## src/rtl/uart_frame_tx_pkg.sv

```systemverilog
// Shared framing constants, FSM encoding and baud derivation for the host UART
// command/response path.
package uart_frame_tx_pkg;

    localparam int DEFAULT_CLK_FREQ = 50_000_000;
    localparam int DEFAULT_BAUD     = 115_200;
    localparam int CHAR_BITS        = 10;

    function automatic int clks_per_bit(input int clk_freq, input int baud);
        return clk_freq / baud;
    endfunction

    localparam int DEFAULT_CLKS_PER_BIT = clks_per_bit(DEFAULT_CLK_FREQ, DEFAULT_BAUD);

    localparam logic [7:0] FRAME_HDR0 = 8'h55;
    localparam logic [7:0] FRAME_HDR1 = 8'h5D;
    localparam logic [7:0] FRAME_TR0  = 8'h0D;
    localparam logic [7:0] FRAME_TR1  = 8'h0A;

    typedef enum logic [3:0] {
        ST_IDLE,
        ST_HDR0,
        ST_HDR1,
        ST_CMD,
        ST_LEN,
        ST_DATA,
        ST_TR0,
        ST_TR1,
        ST_DONE
    } frame_state_t;

endpackage

```

## src/rtl/uart_tx_byte.sv

```systemverilog
// 8N1 LSB-first character serializer. byte_ready rises in the last cycle of the
// stop bit so a waiting byte starts the next start bit with no idle gap.
module uart_tx_byte
    import uart_frame_tx_pkg::*;
#(
    parameter int CLKS_PER_BIT = DEFAULT_CLKS_PER_BIT
) (
    input  logic       clk,
    input  logic       rst,
    input  logic [7:0] byte_in,
    input  logic       byte_valid,
    output logic       byte_ready,
    output logic       tx
);

    localparam int CW = (CLKS_PER_BIT > 1) ? $clog2(CLKS_PER_BIT) : 1;
    localparam logic [CW-1:0] BAUD_LAST = CW'(CLKS_PER_BIT - 1);
    localparam logic [3:0]    BIT_LAST  = 4'(CHAR_BITS - 1);

    logic          active;
    logic [CW-1:0] baud_cnt;
    logic [3:0]    bit_idx;
    logic [7:0]    shreg;
    logic          bit_end;

    assign bit_end    = (baud_cnt == BAUD_LAST);
    assign byte_ready = !active || (bit_end && (bit_idx == BIT_LAST));

    always_ff @(posedge clk) begin
        if (rst) begin
            active   <= 1'b0;
            baud_cnt <= '0;
            bit_idx  <= '0;
            shreg    <= '0;
            tx       <= 1'b1;
        end else if (byte_valid && byte_ready) begin
            active   <= 1'b1;
            baud_cnt <= '0;
            bit_idx  <= '0;
            shreg    <= byte_in;
            tx       <= 1'b0;
        end else if (active) begin
            if (bit_end) begin
                baud_cnt <= '0;
                if (bit_idx == BIT_LAST) begin
                    active  <= 1'b0;
                    bit_idx <= '0;
                    tx      <= 1'b1;
                end else begin
                    bit_idx <= bit_idx + 4'd1;
                    // Slot k+1 carries data bit k; slot 9 is the stop bit.
                    tx      <= (bit_idx == 4'd8) ? 1'b1 : shreg[bit_idx[2:0]];
                end
            end else begin
                baud_cnt <= baud_cnt + CW'(1);
            end
        end
    end

endmodule

```

## src/rtl/uart_frame_tx.sv

```systemverilog
// Response-frame transmitter: 55 5D cmd len payload[len] 0D 0A on tx, one byte
// per FSM state, handed to uart_tx_byte.
module uart_frame_tx
    import uart_frame_tx_pkg::*;
#(
    parameter int CLK_FREQ = DEFAULT_CLK_FREQ,
    parameter int BAUD     = DEFAULT_BAUD
) (
    input  logic       clk,
    input  logic       rst,
    input  logic       start,
    input  logic [7:0] cmd,
    input  logic [7:0] len,
    input  logic [7:0] pl_data,
    input  logic       pl_valid,
    output logic       pl_ready,
    output logic       busy,
    output logic       done,
    output logic       tx
);

    localparam int CLKS_PER_BIT = clks_per_bit(CLK_FREQ, BAUD);

    frame_state_t state;
    logic [7:0]   cmd_q;
    logic [7:0]   len_q;
    logic [7:0]   remaining;
    logic         fix_valid;
    logic [7:0]   byte_in;
    logic         byte_valid;
    logic         byte_ready;
    logic         accept;

    always_comb begin
        byte_in = FRAME_HDR0;
        case (state)
            ST_HDR1: byte_in = FRAME_HDR1;
            ST_CMD:  byte_in = cmd_q;
            ST_LEN:  byte_in = len_q;
            ST_DATA: byte_in = pl_data;
            ST_TR0:  byte_in = FRAME_TR0;
            ST_TR1:  byte_in = FRAME_TR1;
            default: byte_in = FRAME_HDR0;
        endcase
    end

    assign byte_valid = (state == ST_DATA) ? pl_valid : fix_valid;
    assign pl_ready   = (state == ST_DATA) && byte_ready;
    assign accept     = byte_valid && byte_ready;

    always_ff @(posedge clk) begin
        if (rst) begin
            state     <= ST_IDLE;
            cmd_q     <= '0;
            len_q     <= '0;
            remaining <= '0;
            fix_valid <= 1'b0;
            busy      <= 1'b0;
            done      <= 1'b0;
        end else begin
            done <= 1'b0;
            case (state)
                ST_IDLE: begin
                    // The done cycle is not an accept cycle; start opens again after it.
                    if (start && !done) begin
                        cmd_q     <= cmd;
                        len_q     <= len;
                        remaining <= len;
                        busy      <= 1'b1;
                        state     <= ST_HDR0;
                    end
                end
                ST_HDR0: begin
                    // One cycle of settle before offering 0x55 puts its start bit
                    // two clocks after the start sample.
                    fix_valid <= 1'b1;
                    if (accept) state <= ST_HDR1;
                end
                ST_HDR1: if (accept) state <= ST_CMD;
                ST_CMD:  if (accept) state <= ST_LEN;
                ST_LEN: begin
                    if (accept) begin
                        if (len_q == 8'd0) begin
                            state <= ST_TR0;
                        end else begin
                            state     <= ST_DATA;
                            fix_valid <= 1'b0;
                        end
                    end
                end
                ST_DATA: begin
                    if (accept) begin
                        remaining <= remaining - 8'd1;
                        if (remaining == 8'd1) begin
                            state     <= ST_TR0;
                            fix_valid <= 1'b1;
                        end
                    end
                end
                ST_TR0: if (accept) state <= ST_TR1;
                ST_TR1: begin
                    if (accept) begin
                        state     <= ST_DONE;
                        fix_valid <= 1'b0;
                    end
                end
                ST_DONE: begin
                    if (byte_ready) begin
                        state <= ST_IDLE;
                        busy  <= 1'b0;
                        done  <= 1'b1;
                    end
                end
                default: state <= ST_IDLE;
            endcase
        end
    end

    uart_tx_byte #(
        .CLKS_PER_BIT(CLKS_PER_BIT)
    ) u_tx_byte (
        .clk       (clk),
        .rst       (rst),
        .byte_in   (byte_in),
        .byte_valid(byte_valid),
        .byte_ready(byte_ready),
        .tx        (tx)
    );

endmodule

```

## config.mk

```make
export PLATFORM = asap7
export DESIGN_NAME = uart_frame_tx
export DESIGN_NICKNAME = d
export VERILOG_FILES = /design/src/rtl/uart_frame_tx_pkg.sv /design/src/rtl/uart_tx_byte.sv /design/src/rtl/uart_frame_tx.sv
export SDC_FILE = /design/constraint.sdc
export NUM_CORES = 1
export LEC_CHECK = 0
export BUFFER_PORTS_ARGS = -buffer_cell BUFx2_ASAP7_75t_R
export CAP_MARGIN = 20
export CORE_UTILIZATION = 60
export CORNER = TC
export CTS_CLUSTER_DIAMETER = 50
export CTS_CLUSTER_SIZE = 14
export DETAILED_ROUTE_END_ITERATION = 8
export PLACE_DENSITY = 0.87
export SLEW_MARGIN = 15
export SYNTH_ARGS = -nofsm -noshare
export SYNTH_HDL_FRONTEND = slang
export SYNTH_SLANG_ARGS = --single-unit
export TNS_END_PERCENT = 50
```

## constraint.sdc

```tcl
# times in ps, capacitances in fF
create_clock -name clk -period 540 [get_ports clk]
set_input_delay 108 -clock clk [delete_from_list [all_inputs] [get_ports clk]]
set_output_delay 108 -clock clk [all_outputs]
set_load 2 [all_outputs]
```

---- Yosys cells after proc, flatten, opt, wreduce, memory -nomap -nowiden ----
Index checks and enable logic that the tools add are counted.
operators by class
  equality and inequality tests ........... 23
  mux-type cells .......................... 40
  $lt $le $gt $ge ......................... 1
  reductions and logical operators ........ 23
  add/subtract/negate cells ............... 3
  bitwise gates (word level) .............. 1
operators with widths
  operator             count
  $pmux 8 s6           1
  $mux 4               11
  $pmux 4 s9           1
  $ne 2x2->1 const B   10
  $mux 1               19
  $eq 4x3->1 const B   4
  $mux 8               2
  $pmux 8 s2           1
  $eq 4x4->1 const B   3
  $reduce_and 10->1    1
  $add 9x1->9 const B  1
  $eq 9x9->1 const B   1
  $mux 9               1
  $eq 4x2->1 const B   2
  $eq 8x1->1 const B   1
  $logic_not 8->1      1
  $reduce_bool 2->1    4
  $sub 8x1->8 const B  1
  $reduce_and 2->1     3
  $reduce_and 3->1     2
  $reduce_and 6->1     1
  $add 4x1->4 const B  1
  $eq 4x1->1 const B   1
  $logic_and 1x1->1    4
  other kinds (12)     14
word-level totals
  logic and storage cells ................. 103
  output and inout bits ................... 4
  flip-flop bits (word level) ............. 54
  input bits .............................. 28

---- Longest topological paths before layout ----
Gate-level depths: netlist (run 1).
  depth in word-level cells ............... 7
  gate-level depth with buffers ........... 8
  gate-level depth less buffers ........... 6

---- Cells and area by module ----
A second synthesis (run 1) with hierarchy kept.
unflattened totals
  cell total of the unflattened synthesis .. 354
  area, all modules ....................... 45.490 um^2
by module, submodules not included
  module         sequential area each (um^2)  cells an instance  times used  area an instance (um^2)
  uart_frame_tx  9.040                        229                1           29.204
  uart_tx_byte   6.707                        125                1           16.286

---- Worst setup path after synthesis (run 1) ----
Ideal clock, no wire load.
  kind .................................... register to output
  start ................................... register u_tx_byte.baud_cnt[0]
  end ..................................... output port pl_ready
  buffers on the path ..................... 1
  path slack .............................. 215.5 ps
  data arrival time ....................... 216.5 ps
  stages on the path, launching flop included .. 6
  required time ........................... 432.0 ps
  path through ............................ DFFHQNx1 OR2x2 OR5x1 BUFx6f OAI21x1 AND2x2
between the ends
  word-level cells in the longest chain between the ends .. 4
ends and longest elaborated chain
  item                    RTL line             RTL
  start, declared         uart_tx_byte.sv:21   logic [CW-1:0] baud_cnt;
  start signal, assigned  uart_tx_byte.sv:55   baud_cnt <= baud_cnt + CW'(1);
  $eq 9x9->1              uart_tx_byte.sv:26   assign bit_end = (baud_cnt == BAUD_LAST);
  $logic_and 1x1->1       uart_tx_byte.sv:27   assign byte_ready = !active || (bit_end && (bit_idx == BIT_LAST));
  $logic_or 1x1->1        uart_tx_byte.sv:27
  $logic_and 1x1->1       uart_frame_tx.sv:48  assign pl_ready = (state == ST_DATA) && byte_ready;
  end, declared           uart_frame_tx.sv:16  output logic pl_ready,
No other way between the ends.

---- Final worst setup path (run 1) ----
Same ends and word-level chain as after synthesis.

==> results by group, run 1 <==
Run status
  • Outcome: complete, no violations

Global route
  • GRT M4 Usage: 2.535%
  • Largest net degree at the start of global routing: 33
  • Number of global-route vias before repair: 2987
  • First-pass GRT wire length: 1339 um
  • Most Crowded Layer GR: M2
  • GRT M2 Usage: 21.31%
  • Grt M3 use: 18.62%
  • Gr ovfl total: 0
  • GRT Util Overall: 9.210%

Clock tree
  • Post-CTS setup buffer count: 0
  • H-tree Lvls: 2
  • TritonCTS buffer count: 5
  • Resized Gates After CTS: 0
  • CTS tree: built
  • Clock Root Buffer: BUFx2
  • Sink Count: 54
  • CTS Hold Bufs: 0
  • Max Buffers Root-to-Sink: 2
  • Clock Latency Late Sink: 60 ps
  • Clk pin slew, worst setup/hold paths: 51 ps

Power and ir drop
  • Power per Cell Area: 9381 mW/mm2
  • Worst IR Drop VDD: 2496 uV
  • Lkg Pwr: 40.06 nW

Setup path
  • Maximum net fanout on the critical path: 7
  • Crit. End Element: output pin
  • Startpoint type of the worst setup path: flop
  • Worst R2R Path Depth: 6
  • R2R setup slack: 159 ps
  • R2r endpoint: remaining[3]
  • Crit path kind: flop to output pin
  • Critical path data arrival time: 324 ps
  • Worst Path Required: 432 ps
  • Reg2reg start: state[0]

STA
  • Clock Skews: 7.400 ps
  • Fmax: 2317 MHz
  • Unrepaired setup endpoints after global routing: false
  • Setup WS post-layout: 108.3 ps
  • Worst-margin pin slew: 161.9 ps
  • Final Hold Viols: 0
  • Max-slew violations: 0
  • Final period util: 79.94%
  • Post-route setup TNS: 0 ps
  • Setup violations, final: 0
  • Fin crit period: 431.7 ps
  • Slew HR: 49.40%

Synthesis
  • Top FF cell, synth: DFFHQNx1
  • Syn Area/Cell: 0.1278 um2
  • Asr flop ratio synth: 0%
  • Syn nets: 369
  • Synth warn: 1
  • Count of cell types in the netlist: 33
  • Syn Inst Count: 341
  • Seq/Total Area, Yosys: 36.12%
  • Yosys reg bits: 54
  • Synth Cell Area: 43.59 um2

Worst hold path
  • Min-delay src: u_tx_byte.shreg[4]
  • Hold EP: u_tx_byte.shreg[4]
  • Hold path cells: 1
  • Worst min path class: flop to flop

Floorplanning
  • Full die area: 110.7 um2
  • Die width: 10.52 um
  • Core box area: 70.96 um2
  • Initial Util: 61.43%
  • IO Pins: 32
  • Die Height: 10.52 um
  • Num rows: 31

Final layout
  • Number of diodes: 0
  • Final core utilization: 66.30%
  • Share of cells above drive strength 1: 34.63%
  • Syn-to-layout area delta: 7.927%
  • Final nets: 388
  • Fillers: 389

Routing
  • M3 wire len: 396 um
  • Final wirelength: 811 um
  • Vias: 3147
  • DRC: 0
  • DRT Pass-1 Iters: 4
  • M2 wire length: 303 um
  • Via density per instance: 7.440
  • Initial DRC count: 124
  • Post-DR wirelength/cell: 1.917 um
  • Routed M4 length: 89 um
  • Detail Route Antenna Nets: 0

Place
  • DP HPWL: 614.9 um
  • Gp weighted congestion: 0.5316
  • IO buf count: 31
  • Dpl ws: 163.7 ps

Job
  • Maxcap violations: 0
cells in the final DEF (no fill, tap or decap), types with 5 or more instances in the layout:
master | netlist | layout
DFFHQNx1 | 54 | 54
NAND2x1 | 37 | 37
BUFx2 | 16 | 36
OA211x2 | 31 | 31
AO21x1 | 27 | 27
AND2x2 | 22 | 22
INVx1 | 21 | 21
AND3x1 | 21 | 21
OR3x1 | 15 | 15
AOI21x1 | 13 | 13
NOR2x1 | 12 | 12
OR2x2 | 12 | 12
OA21x2 | 12 | 12
OAI21x1 | 8 | 8
OAI22x1 | 5 | 5
per-layer routing:
metal / up-vias / share of wire [%]
M1: 1253 / -
M2: 1643 / 37
M3: 225 / 49
M4: 26 / 11
M5: 0 / 2.7
M6: 0 / 0
M7: - / 0
area by class of cell:
class	count	area (um2)	area share (%)
clock buffer	6	0.4811	1.023
clock inverter	2	0.3937	0.8367
inverter	21	0.9185	1.952
multi-input combinational	246	25.35	53.89
sequential	54	15.75	33.47
tap	62	1.808	3.843
timing repair buffer	32	2.347	4.989
synthesized netlist by cell type (all sizes together) (3+ instances only):
| cell | instances | area (um2) |
|---|---|---|
| AND2 | 22 | 1.925 |
| AND3 | 21 | 1.837 |
| AND4 | 4 | 0.4082 |
| AO21 | 27 | 2.362 |
| AO221 | 3 | 0.4520 |
| AOI21 | 13 | 1.516 |
| AOI211 | 4 | 0.6998 |
| AOI221 | 3 | 0.6124 |
| BUF | 20 | 1.575 |
| DFFHQN | 54 | 15.75 |
| INV | 21 | 0.9185 |
| NAND2 | 37 | 3.237 |
| NOR2 | 12 | 1.050 |
| OA21 | 12 | 1.225 |
| OA211 | 31 | 3.616 |
| OAI21 | 8 | 0.9331 |
| OAI22 | 5 | 0.7290 |
| OR2 | 12 | 1.050 |
| OR3 | 15 | 1.312 |
| OR4 | 4 | 0.4374 |
| OR5 | 3 | 0.3499 |
registers in the layout (all words and copies together), names as in the netlist:
signal / flops
busy: 1
len_q: 8
u_tx_byte.baud_cnt: 9
u_tx_byte.active: 1
state: 4
u_tx_byte.shreg: 8
fix_valid: 1
cmd_q: 8
remaining: 8
done: 1
u_tx_byte.tx: 1
u_tx_byte.bit_idx: 4
logic make-up after synthesis:
logic type | synth area share [%]
AND/OR/NAND/NOR | 27.63
AO/OA/AOI/OAI | 29.43
flip-flops | 36.12
buffers and inverters | 5.719
XOR/XNOR | 1.104
worst max-delay path, stage by stage, from the launching register on:
cell	delay, ps
DFFHQNx1	76
OR2x2	30
OR5x1	66
OAI21x1	40
AND2x2	31
BUFx2	21
how the worst max path moves through the flow:
stage / startpoint / end / slack, ps / cells after the start
after global placement: rst / state[2] / 167 / 4
final: u_tx_byte.baud_cnt[0] / pl_ready / 108 / 5
after floorplan: u_tx_byte.baud_cnt[0] / pl_ready / 216 / 5
after detailed placement: rst / state[2] / 164 / 4
after CTS: u_tx_byte.baud_cnt[0] / pl_ready / 108 / 5
after global routing: u_tx_byte.baud_cnt[0] / pl_ready / 96 / 5
metrics by stage:
stage               total power [W]  instances  area, um2  hold WS (ps)
finish                    0.0004414        423      47.05         56.67
global route              0.0004564        423      47.05         58.47
CTS                       0.0004409        423      47.05         56.75
detailed placement        0.0003912        415      46.17         57.04
global placement          0.0003896        415      46.17         56.98
floorplan                 0.0003745        341      43.59         55.05
power breakdown:
group          switching [W]  internal, W
logic              0.0000946    0.0000920
registers          0.0000334     0.000167
clock network      0.0000389    0.0000152
total               0.000167     0.000275
(Power assumes the default switching activity.)
==> run 2, diff against run 1 <==
--- a/config.mk
+++ b/config.mk
@@ -5,6 +5,7 @@
 export SDC_FILE = /design/constraint.sdc
 export NUM_CORES = 1
 export LEC_CHECK = 0
+export ABC_AREA = 1
 export BUFFER_PORTS_ARGS = -buffer_cell BUFx2_ASAP7_75t_R
 export CAP_MARGIN = 20
 export CORE_UTILIZATION = 60
==> constraint.sdc (replaced) <==
# times in ps, capacitances in fF
create_clock -name clk -period 409 [get_ports clk]
set_input_delay 81.8 -clock clk [delete_from_list [all_inputs] [get_ports clk]]
set_output_delay 81.8 -clock clk [all_outputs]
set_load 2 [all_outputs]
==> run 2 against run 1 <==
  * Non-clock buffer count up 3
  * Hold slack worse by 22 ps
  * First-iteration DRC count rose by 2.4%
  * Routed wire length up 1.6%
  * Sequential share of layout area down 2.7 points
  * Via count up 5.0%
  * Clock power is 23% higher
  * Clock skew is 0.32 ps lower
  * Synthesized cell count rose by 17%
  * Critical endpoint unchanged
  * Largest power group is now combinational cells
==> results by group, run 2 <==
Run status
  • Outcome: complete, no violations (unchanged)

Global route
  • First-pass GRT wire length: 1404 um (was 1339 um)
  • Number of global-route vias before repair: 3113 (was 2987)
  • GRT Util Overall: 8.752% (was 9.210%)
  • Gr ovfl total: 0 (unchanged)
  • Largest net degree at the start of global routing: 26 (was 33)

Final layout
  • Non-filler cells, final: 487 (was 423)
  • Most frequent cells in the layout: DFFHQNx1, INVx1, NAND2x1 (was DFFHQNx1, NAND2x1, BUFx2)
  • Fillers: 388 (was 389)
  • Finished layout cell area: 51.23 um2 (was 47.05 um2)
  • Multi-input gate area: 27.85 um2 (was 25.35 um2)
  • Final nets: 451 (was 388)
  • Leading cell type in the layout, fill and taps excluded: DFFHQNx1 (unchanged)
  • Syn-to-layout area delta: 7.231% (was 7.927%)
  • Number of diodes: 0 (unchanged)
  • Share of cells above drive strength 1: 29.31% (was 34.63%)
  • Biggest register: u_tx_byte.baud_cnt (unchanged)
  • Register Area: 15.75 um2 (unchanged)
  • Max reg flops: 9 (unchanged)

Synthesis
  • Syn Area/Cell: 0.1200 um2 (was 0.1278 um2)
  • Count of cell types in the netlist: 34 (was 33)
  • Most frequent cell after synthesis: DFFHQNx1 (unchanged)
  • Seq/Total Area, Yosys: 32.96% (was 36.12%)
  • Top FF cell, synth: DFFHQNx1 (unchanged)
  • Synth cell count leaders: DFFHQNx1, INVx1, NAND2x1 (was DFFHQNx1, NAND2x1, OA211x2)
  • Synth area leader: DFFHQNx1 (unchanged)
  • Synth top area cells: DFFHQNx1, OA21x2, NAND2x1 (was DFFHQNx1, OA211x2, NAND2x1)
  • Yosys reg bits: 54 (unchanged)
  • Syn nets: 426 (was 369)
  • Synth warn: 1 (unchanged)
  • Syn Inst Count: 398 (was 341)
  • Synth Cell Area: 47.78 um2 (was 43.59 um2)
  • Synth top area share: 32.96% (was 36.12%)
  • Asr flop ratio synth: 0% (unchanged)

Floorplanning
  • Die Height: 10.92 um (was 10.52 um)
  • IO Pins: 32 (unchanged)
  • Core box area: 76.52 um2 (was 70.96 um2)
  • Num rows: 32 (was 31)
  • Full die area: 119.3 um2 (was 110.7 um2)
  • Initial Util: 62.44% (was 61.43%)
  • Die width: 10.92 um (was 10.52 um)

Routing
  • Vias: 3305 (was 3147)
  • Detail Route Antenna Nets: 0 (unchanged)
  • Initial DRC count: 127 (was 124)
  • DRC: 0 (unchanged)
  • DRT Pass-1 Iters: 4 (unchanged)
  • Final wirelength: 824 um (was 811 um)
  • Post-DR wirelength/cell: 1.692 um (was 1.917 um)
  • Via density per instance: 6.786 (was 7.440)

Job
  • Maxcap violations: 0 (unchanged)

STA
  • Fmax: 2606 MHz
  • Max-slew violations: 0 (unchanged)
  • Setup violations, final: 0 (unchanged)
  • Final period util: 93.83%
  • Clock Skews: 7.075 ps (was 7.400 ps)
  • Post-route setup TNS: 0 ps (unchanged)
  • Unrepaired setup endpoints after global routing: false (unchanged)
  • Fin crit period: 383.7 ps
  • Final Hold Viols: 0 (unchanged)
  • Worst-margin pin slew: 96.64 ps (was 161.9 ps)
  • Slew HR: 69.80% (was 49.40%)

Power and ir drop
  • Lkg Pwr: 43.58 nW (was 40.06 nW)
  • Power per Cell Area: 11030 mW/mm2 (was 9381 mW/mm2)
  • Worst IR Drop VDD: 2867 uV (was 2496 uV)
  • Sw power: 0.0002265 W (was 0.0001668 W)
  • Power, Total: 0.0005650 W (was 0.0004414 W)
  • Clk network pwr share: 11.7% (was 12.2%)
  • Combinational power share: 45.4% (was 42.3%)
  • Flop pwr share: 42.9% (was 45.5%)
  • Internal power: 0.0003385 W (was 0.0002745 W)
  • Switch share: 40.09% (was 37.79%)

Setup path
  • Startpoint type of the worst setup path: flop (unchanged)
  • Reg2reg start: state[0] (unchanged)
  • Critical path data arrival time: 302 ps (was 324 ps)
  • Worst R2R Path Depth: 10 (was 6)
  • Worst Path Required: 327 ps (was 432 ps)
  • R2r endpoint: remaining[1] (was remaining[3])
  • Maximum net fanout on the critical path: 7 (unchanged)
  • R2R setup slack: 41 ps (was 159 ps)
  • Crit. End Element: output pin (unchanged)
  • Crit path kind: flop to output pin (unchanged)

Clock tree
  • CTS tree: built (unchanged)
  • Max Buffers Root-to-Sink: 2 (unchanged)
  • H-tree Lvls: 2 (unchanged)
  • Sink Count: 54 (unchanged)
  • Clk pin slew, worst setup/hold paths: 52 ps (was 51 ps)
  • Resized Gates After CTS: 0 (unchanged)
  • TritonCTS buffer count: 5 (unchanged)
  • CTS Hold Bufs: 0 (unchanged)
  • Clock Latency Late Sink: 60 ps (about the same)
  • Clock Root Buffer: BUFx2 (unchanged)
  • Post-CTS setup buffer count: 0 (unchanged)

Place
  • Gp weighted congestion: 0.5614 (was 0.5316)
  • Placed Area: 50.69 um2 (was 46.17 um2)
  • DP HPWL: 648.5 um (was 614.9 um)
  • IO buf count: 31 (unchanged)
  • Dpl cells: 480 (was 415)

Worst hold path
  • Min-delay src: cmd[3] (was u_tx_byte.shreg[4])
  • Worst min path class: input port to flop (was flop to flop)
  • Hold path cells: 2 (was 1)
  • Hold EP: cmd_q[3] (was u_tx_byte.shreg[4])
## run 2: changes by cell type after synthesis, sizes merged, moves of 8 or more
| cell | delta |
|---|---|
| AND2 | -8 |
| OR2 | -12 |
| OA211 | -22 |
| OA21 | +29 |
| OAI21 | +11 |
| NOR2 | +31 |
| INV | +36 |
## run 2: layout make-up
cell class	instances	share of cell area [%]
inverter	57	5.122
clock inverter	2	0.3415
multi-input combinational	270	54.35
clock buffer	5	0.7114
tap	64	3.643
timing repair buffer	35	5.094
sequential	54	30.73
## run 2: critical path, stage by stage (launching register included)
cell,delay (ps)
DFFHQNx1,80
INVx2,30
NAND3x2,29
INVx2,14
AOI21x1,38
NOR2x1,22
BUFx2,26
## run 2: layer usage
metal  wire (um)  track usage, %
M5            25           2.415
M4            79           1.728
M6             0               0
M3           403           17.59
M2           315           20.79
M7             0               0
## run 2: worst max-delay path by stage
stage                    to                  from  slack (ps)
2_1_floorplan  remaining[1]              state[0]          98
3_3_place_gp   remaining[1]              state[0]          54
3_5_place_dp   remaining[1]              state[0]          48
4_1_cts            pl_ready  u_tx_byte.bit_idx[0]          23
5_1_grt            pl_ready  u_tx_byte.bit_idx[0]          11
6_report           pl_ready  u_tx_byte.bit_idx[0]          25
## run 2: power by group through the flow
stage / Clock [W] / Sequential, W / Combinational [W]
after global routing: 0.0000704 / 0.000245 / 0.000268
after floorplan: 0 / 0.000244 / 0.000238
after CTS: 0.0000664 / 0.000242 / 0.000255
after global placement: 0 / 0.000249 / 0.000252
final: 0.0000663 / 0.000242 / 0.000257
after detailed placement: 0 / 0.000250 / 0.000254
## run 2: through the flow
stage                     hold WS, ps  utilization [%]  setup WS (ps)
after floorplan                 54.22                -          97.83
after global placement          56.94            66.25          53.91
after detailed placement        57.00            66.25          47.80
after CTS                       34.13            66.96          23.22
after global routing            30.73            66.96          10.82
final                           34.48            66.96          25.25
## run 2: kinds of logic after synthesis
logic type             share of synthesized area (%)
AO/OA/AOI/OAI                                  26.79
flip-flops                                     32.96
XOR/XNOR                                       1.343
AND/OR/NAND/NOR                                30.15
buffers and inverters                          8.758
==> run 3, diff against run 2 <==
--- a/config.mk
+++ b/config.mk
@@ -5,15 +5,14 @@
 export SDC_FILE = /design/constraint.sdc
 export NUM_CORES = 1
 export LEC_CHECK = 0
-export ABC_AREA = 1
 export BUFFER_PORTS_ARGS = -buffer_cell BUFx2_ASAP7_75t_R
 export CAP_MARGIN = 20
-export CORE_UTILIZATION = 60
+export CORE_UTILIZATION = 59
 export CORNER = TC
 export CTS_CLUSTER_DIAMETER = 50
 export CTS_CLUSTER_SIZE = 14
 export DETAILED_ROUTE_END_ITERATION = 8
-export PLACE_DENSITY = 0.87
+export PLACE_DENSITY = 0.81
 export SLEW_MARGIN = 15
 export SYNTH_ARGS = -nofsm -noshare
 export SYNTH_HDL_FRONTEND = slang
==> run 3 against run 2 <==
  * Critical path depth decreased by 1
  * Critical path type unchanged
  * Setup slack got worse by 19 ps
  * Sequential power increased by 8%
  * Sequential cell count unchanged
  * Power increased by 4.9%
  * Utilization decreased by 0.34 points
==> results by group, run 3 (synthesized netlist as in run 1, its figures left out) <==
Final layout
  • Final core utilization: 66.62% (was 66.96%)
  • Biggest register: u_tx_byte.baud_cnt (unchanged)
  • Syn-to-layout area delta: 9.131% (was 7.231%)
  • Share of cells above drive strength 1: 36.04% (was 29.31%)
  • Max reg flops: 9 (unchanged)
  • Final nets: 396 (was 451)
  • Number of diodes: 0 (unchanged)
  • Most frequent cells in the layout: DFFHQNx1, NAND2x1, BUFx2 (was DFFHQNx1, INVx1, NAND2x1)
  • Leading cell type in the layout, fill and taps excluded: DFFHQNx1 (unchanged)

Clock tree
  • CTS tree: built (unchanged)
  • Clk pin slew, worst setup/hold paths: 51 ps (was 52 ps)
  • Resized Gates After CTS: 0 (unchanged)
  • Max Buffers Root-to-Sink: 2 (unchanged)
  • Clock Root Buffer: BUFx2 (unchanged)
  • CTS Hold Bufs: 0 (unchanged)
  • Clock Latency Late Sink: 61 ps (was 60 ps)
  • Sink Count: 54 (unchanged)
  • H-tree Lvls: 2 (unchanged)
  • TritonCTS buffer count: 5 (unchanged)
  • Post-CTS setup buffer count: 0 (unchanged)

Global route
  • GRT Util Overall: 9.300% (was 8.752%)
  • Number of global-route vias before repair: 3003 (was 3113)
  • First-pass GRT wire length: 1353 um (was 1404 um)
  • Largest net degree at the start of global routing: 33 (was 26)
  • Gr ovfl total: 0 (unchanged)

STA
  • Worst-margin pin slew: 174.4 ps (was 96.64 ps)
  • Fmax: 2483 MHz (was 2606 MHz)
  • Final Hold Viols: 0 (unchanged)
  • Fin Hold WS: 43.49 ps (was 34.48 ps)
  • Slew HR: 45.51% (was 69.80%)
  • Clock Skews: 7.596 ps (was 7.075 ps)
  • Final period util: 98.48% (was 93.83%)
  • Fin crit period: 402.8 ps (was 383.7 ps)
  • Max-slew violations: 0 (unchanged)
  • Setup violations, final: 0 (unchanged)

Routing
  • Via density per instance: 7.443 (was 6.786)
  • Routed M4 length: 94 um (was 79 um)
  • DRC: 0 (unchanged)
  • Final wirelength: 838 um (was 824 um)
  • Post-DR wirelength/cell: 1.944 um (was 1.692 um)
  • DRT Pass-1 Iters: 2 (was 4)
  • Initial DRC count: 128 (was 127)
  • M2 wire length: 310 um (was 315 um)
  • Vias: 3208 (was 3305)
  • M3 wire len: 406 um (was 403 um)
  • Detail Route Antenna Nets: 0 (unchanged)

Worst hold path
  • Hold path cells: 3 (was 2)
  • Min-delay src: pl_data[0] (was cmd[3])
  • Worst min path class: input port to flop (unchanged)

Setup path
  • Crit path kind: flop to output pin (unchanged)
  • Reg2reg start: state[3] (was state[0])
  • Critical Path Source: u_tx_byte.baud_cnt[4] (was u_tx_byte.bit_idx[0])
  • Worst R2R Path Depth: 6 (was 10)
  • Worst Path Required: 327 ps (about the same)
  • Maximum net fanout on the critical path: 7 (unchanged)
  • Crit. End Element: output pin (unchanged)
  • Startpoint type of the worst setup path: flop (unchanged)
  • Critical path data arrival time: 321 ps (was 302 ps)

Place
  • Gp weighted congestion: 0.5581 (was 0.5614)
  • DP HPWL: 629.7 um (was 648.5 um)
  • IO buf count: 31 (unchanged)

Floorplanning
  • Full die area: 112.3 um2 (was 119.3 um2)
  • IO Pins: 32 (unchanged)
  • Num rows: 31 (was 32)
  • Initial Util: 61.04% (was 62.44%)
  • Die Height: 10.60 um (was 10.92 um)
  • Die width: 10.60 um (was 10.92 um)
  • Core box area: 71.41 um2 (was 76.52 um2)

Job
  • Maxcap violations: 0 (unchanged)

Power and ir drop
  • Power per Cell Area: 12460 mW/mm2 (was 11030 mW/mm2)
  • Worst IR Drop VDD: 3267 uV (was 2867 uV)
  • Lkg Pwr: 41.38 nW (was 43.58 nW)

Run status
  • Outcome: complete, no violations (unchanged)
-- run 3: power by group --
group / total [W] / internal, W / switching, W
combinational: 0.000258 / 0.000127 / 0.000131
sequential: 0.000261 / 0.000221 / 0.0000403
clock: 0.0000737 / 0.0000231 / 0.0000506
total: 0.000593 / 0.000371 / 0.000222
-- run 3: worst max-delay path: stages (launching register included) --
cell	delay [ps]
DFFHQNx1	72
OR2x2	30
OR5x1	66
OAI21x1	39
AND2x2	31
BUFx2	21
-- run 3: per-layer routing --
layer  track usage, %  part of all wire, %
M6                  0                    0
M2              20.94                   37
M7                  0                    0
M5              2.680                  3.2
M4              2.939                   11
M3              18.73                   48
-- run 3: path summary, 6_finish.rpt --
kind / end / slack, ps
setup / recovery: pl_ready / 6
hold / removal: u_tx_byte.shreg[0] / 43
setup reg to reg: state[2] / 63
hold reg to reg: u_tx_byte.shreg[4] / 57
-- run 3: stage by stage --
step                setup WS, ps  setup TNS (ps)  area (um2)   power, W  instances
finish                     6.232               0       47.57  0.0005928        431
global placement           78.45               0       46.52  0.0005206        419
global route             -0.6994         -0.6994       47.57  0.0006106        431
detailed placement         70.03               0       46.52  0.0005225        419
floorplan                  108.2               0       43.59  0.0004944        341
CTS                        4.959               0       47.22  0.0005897        427
-- run 3: final cells by class --
class | count | area [um2]
flip-flops and latches | 54 | 15.75
clock inverters | 1 | 0.1021
well taps | 62 | 1.808
repair buffers | 40 | 3.047
inverters | 21 | 0.9185
multi-input cells | 246 | 25.35
clock buffers | 7 | 0.5978
fillers | 392 | 23.84
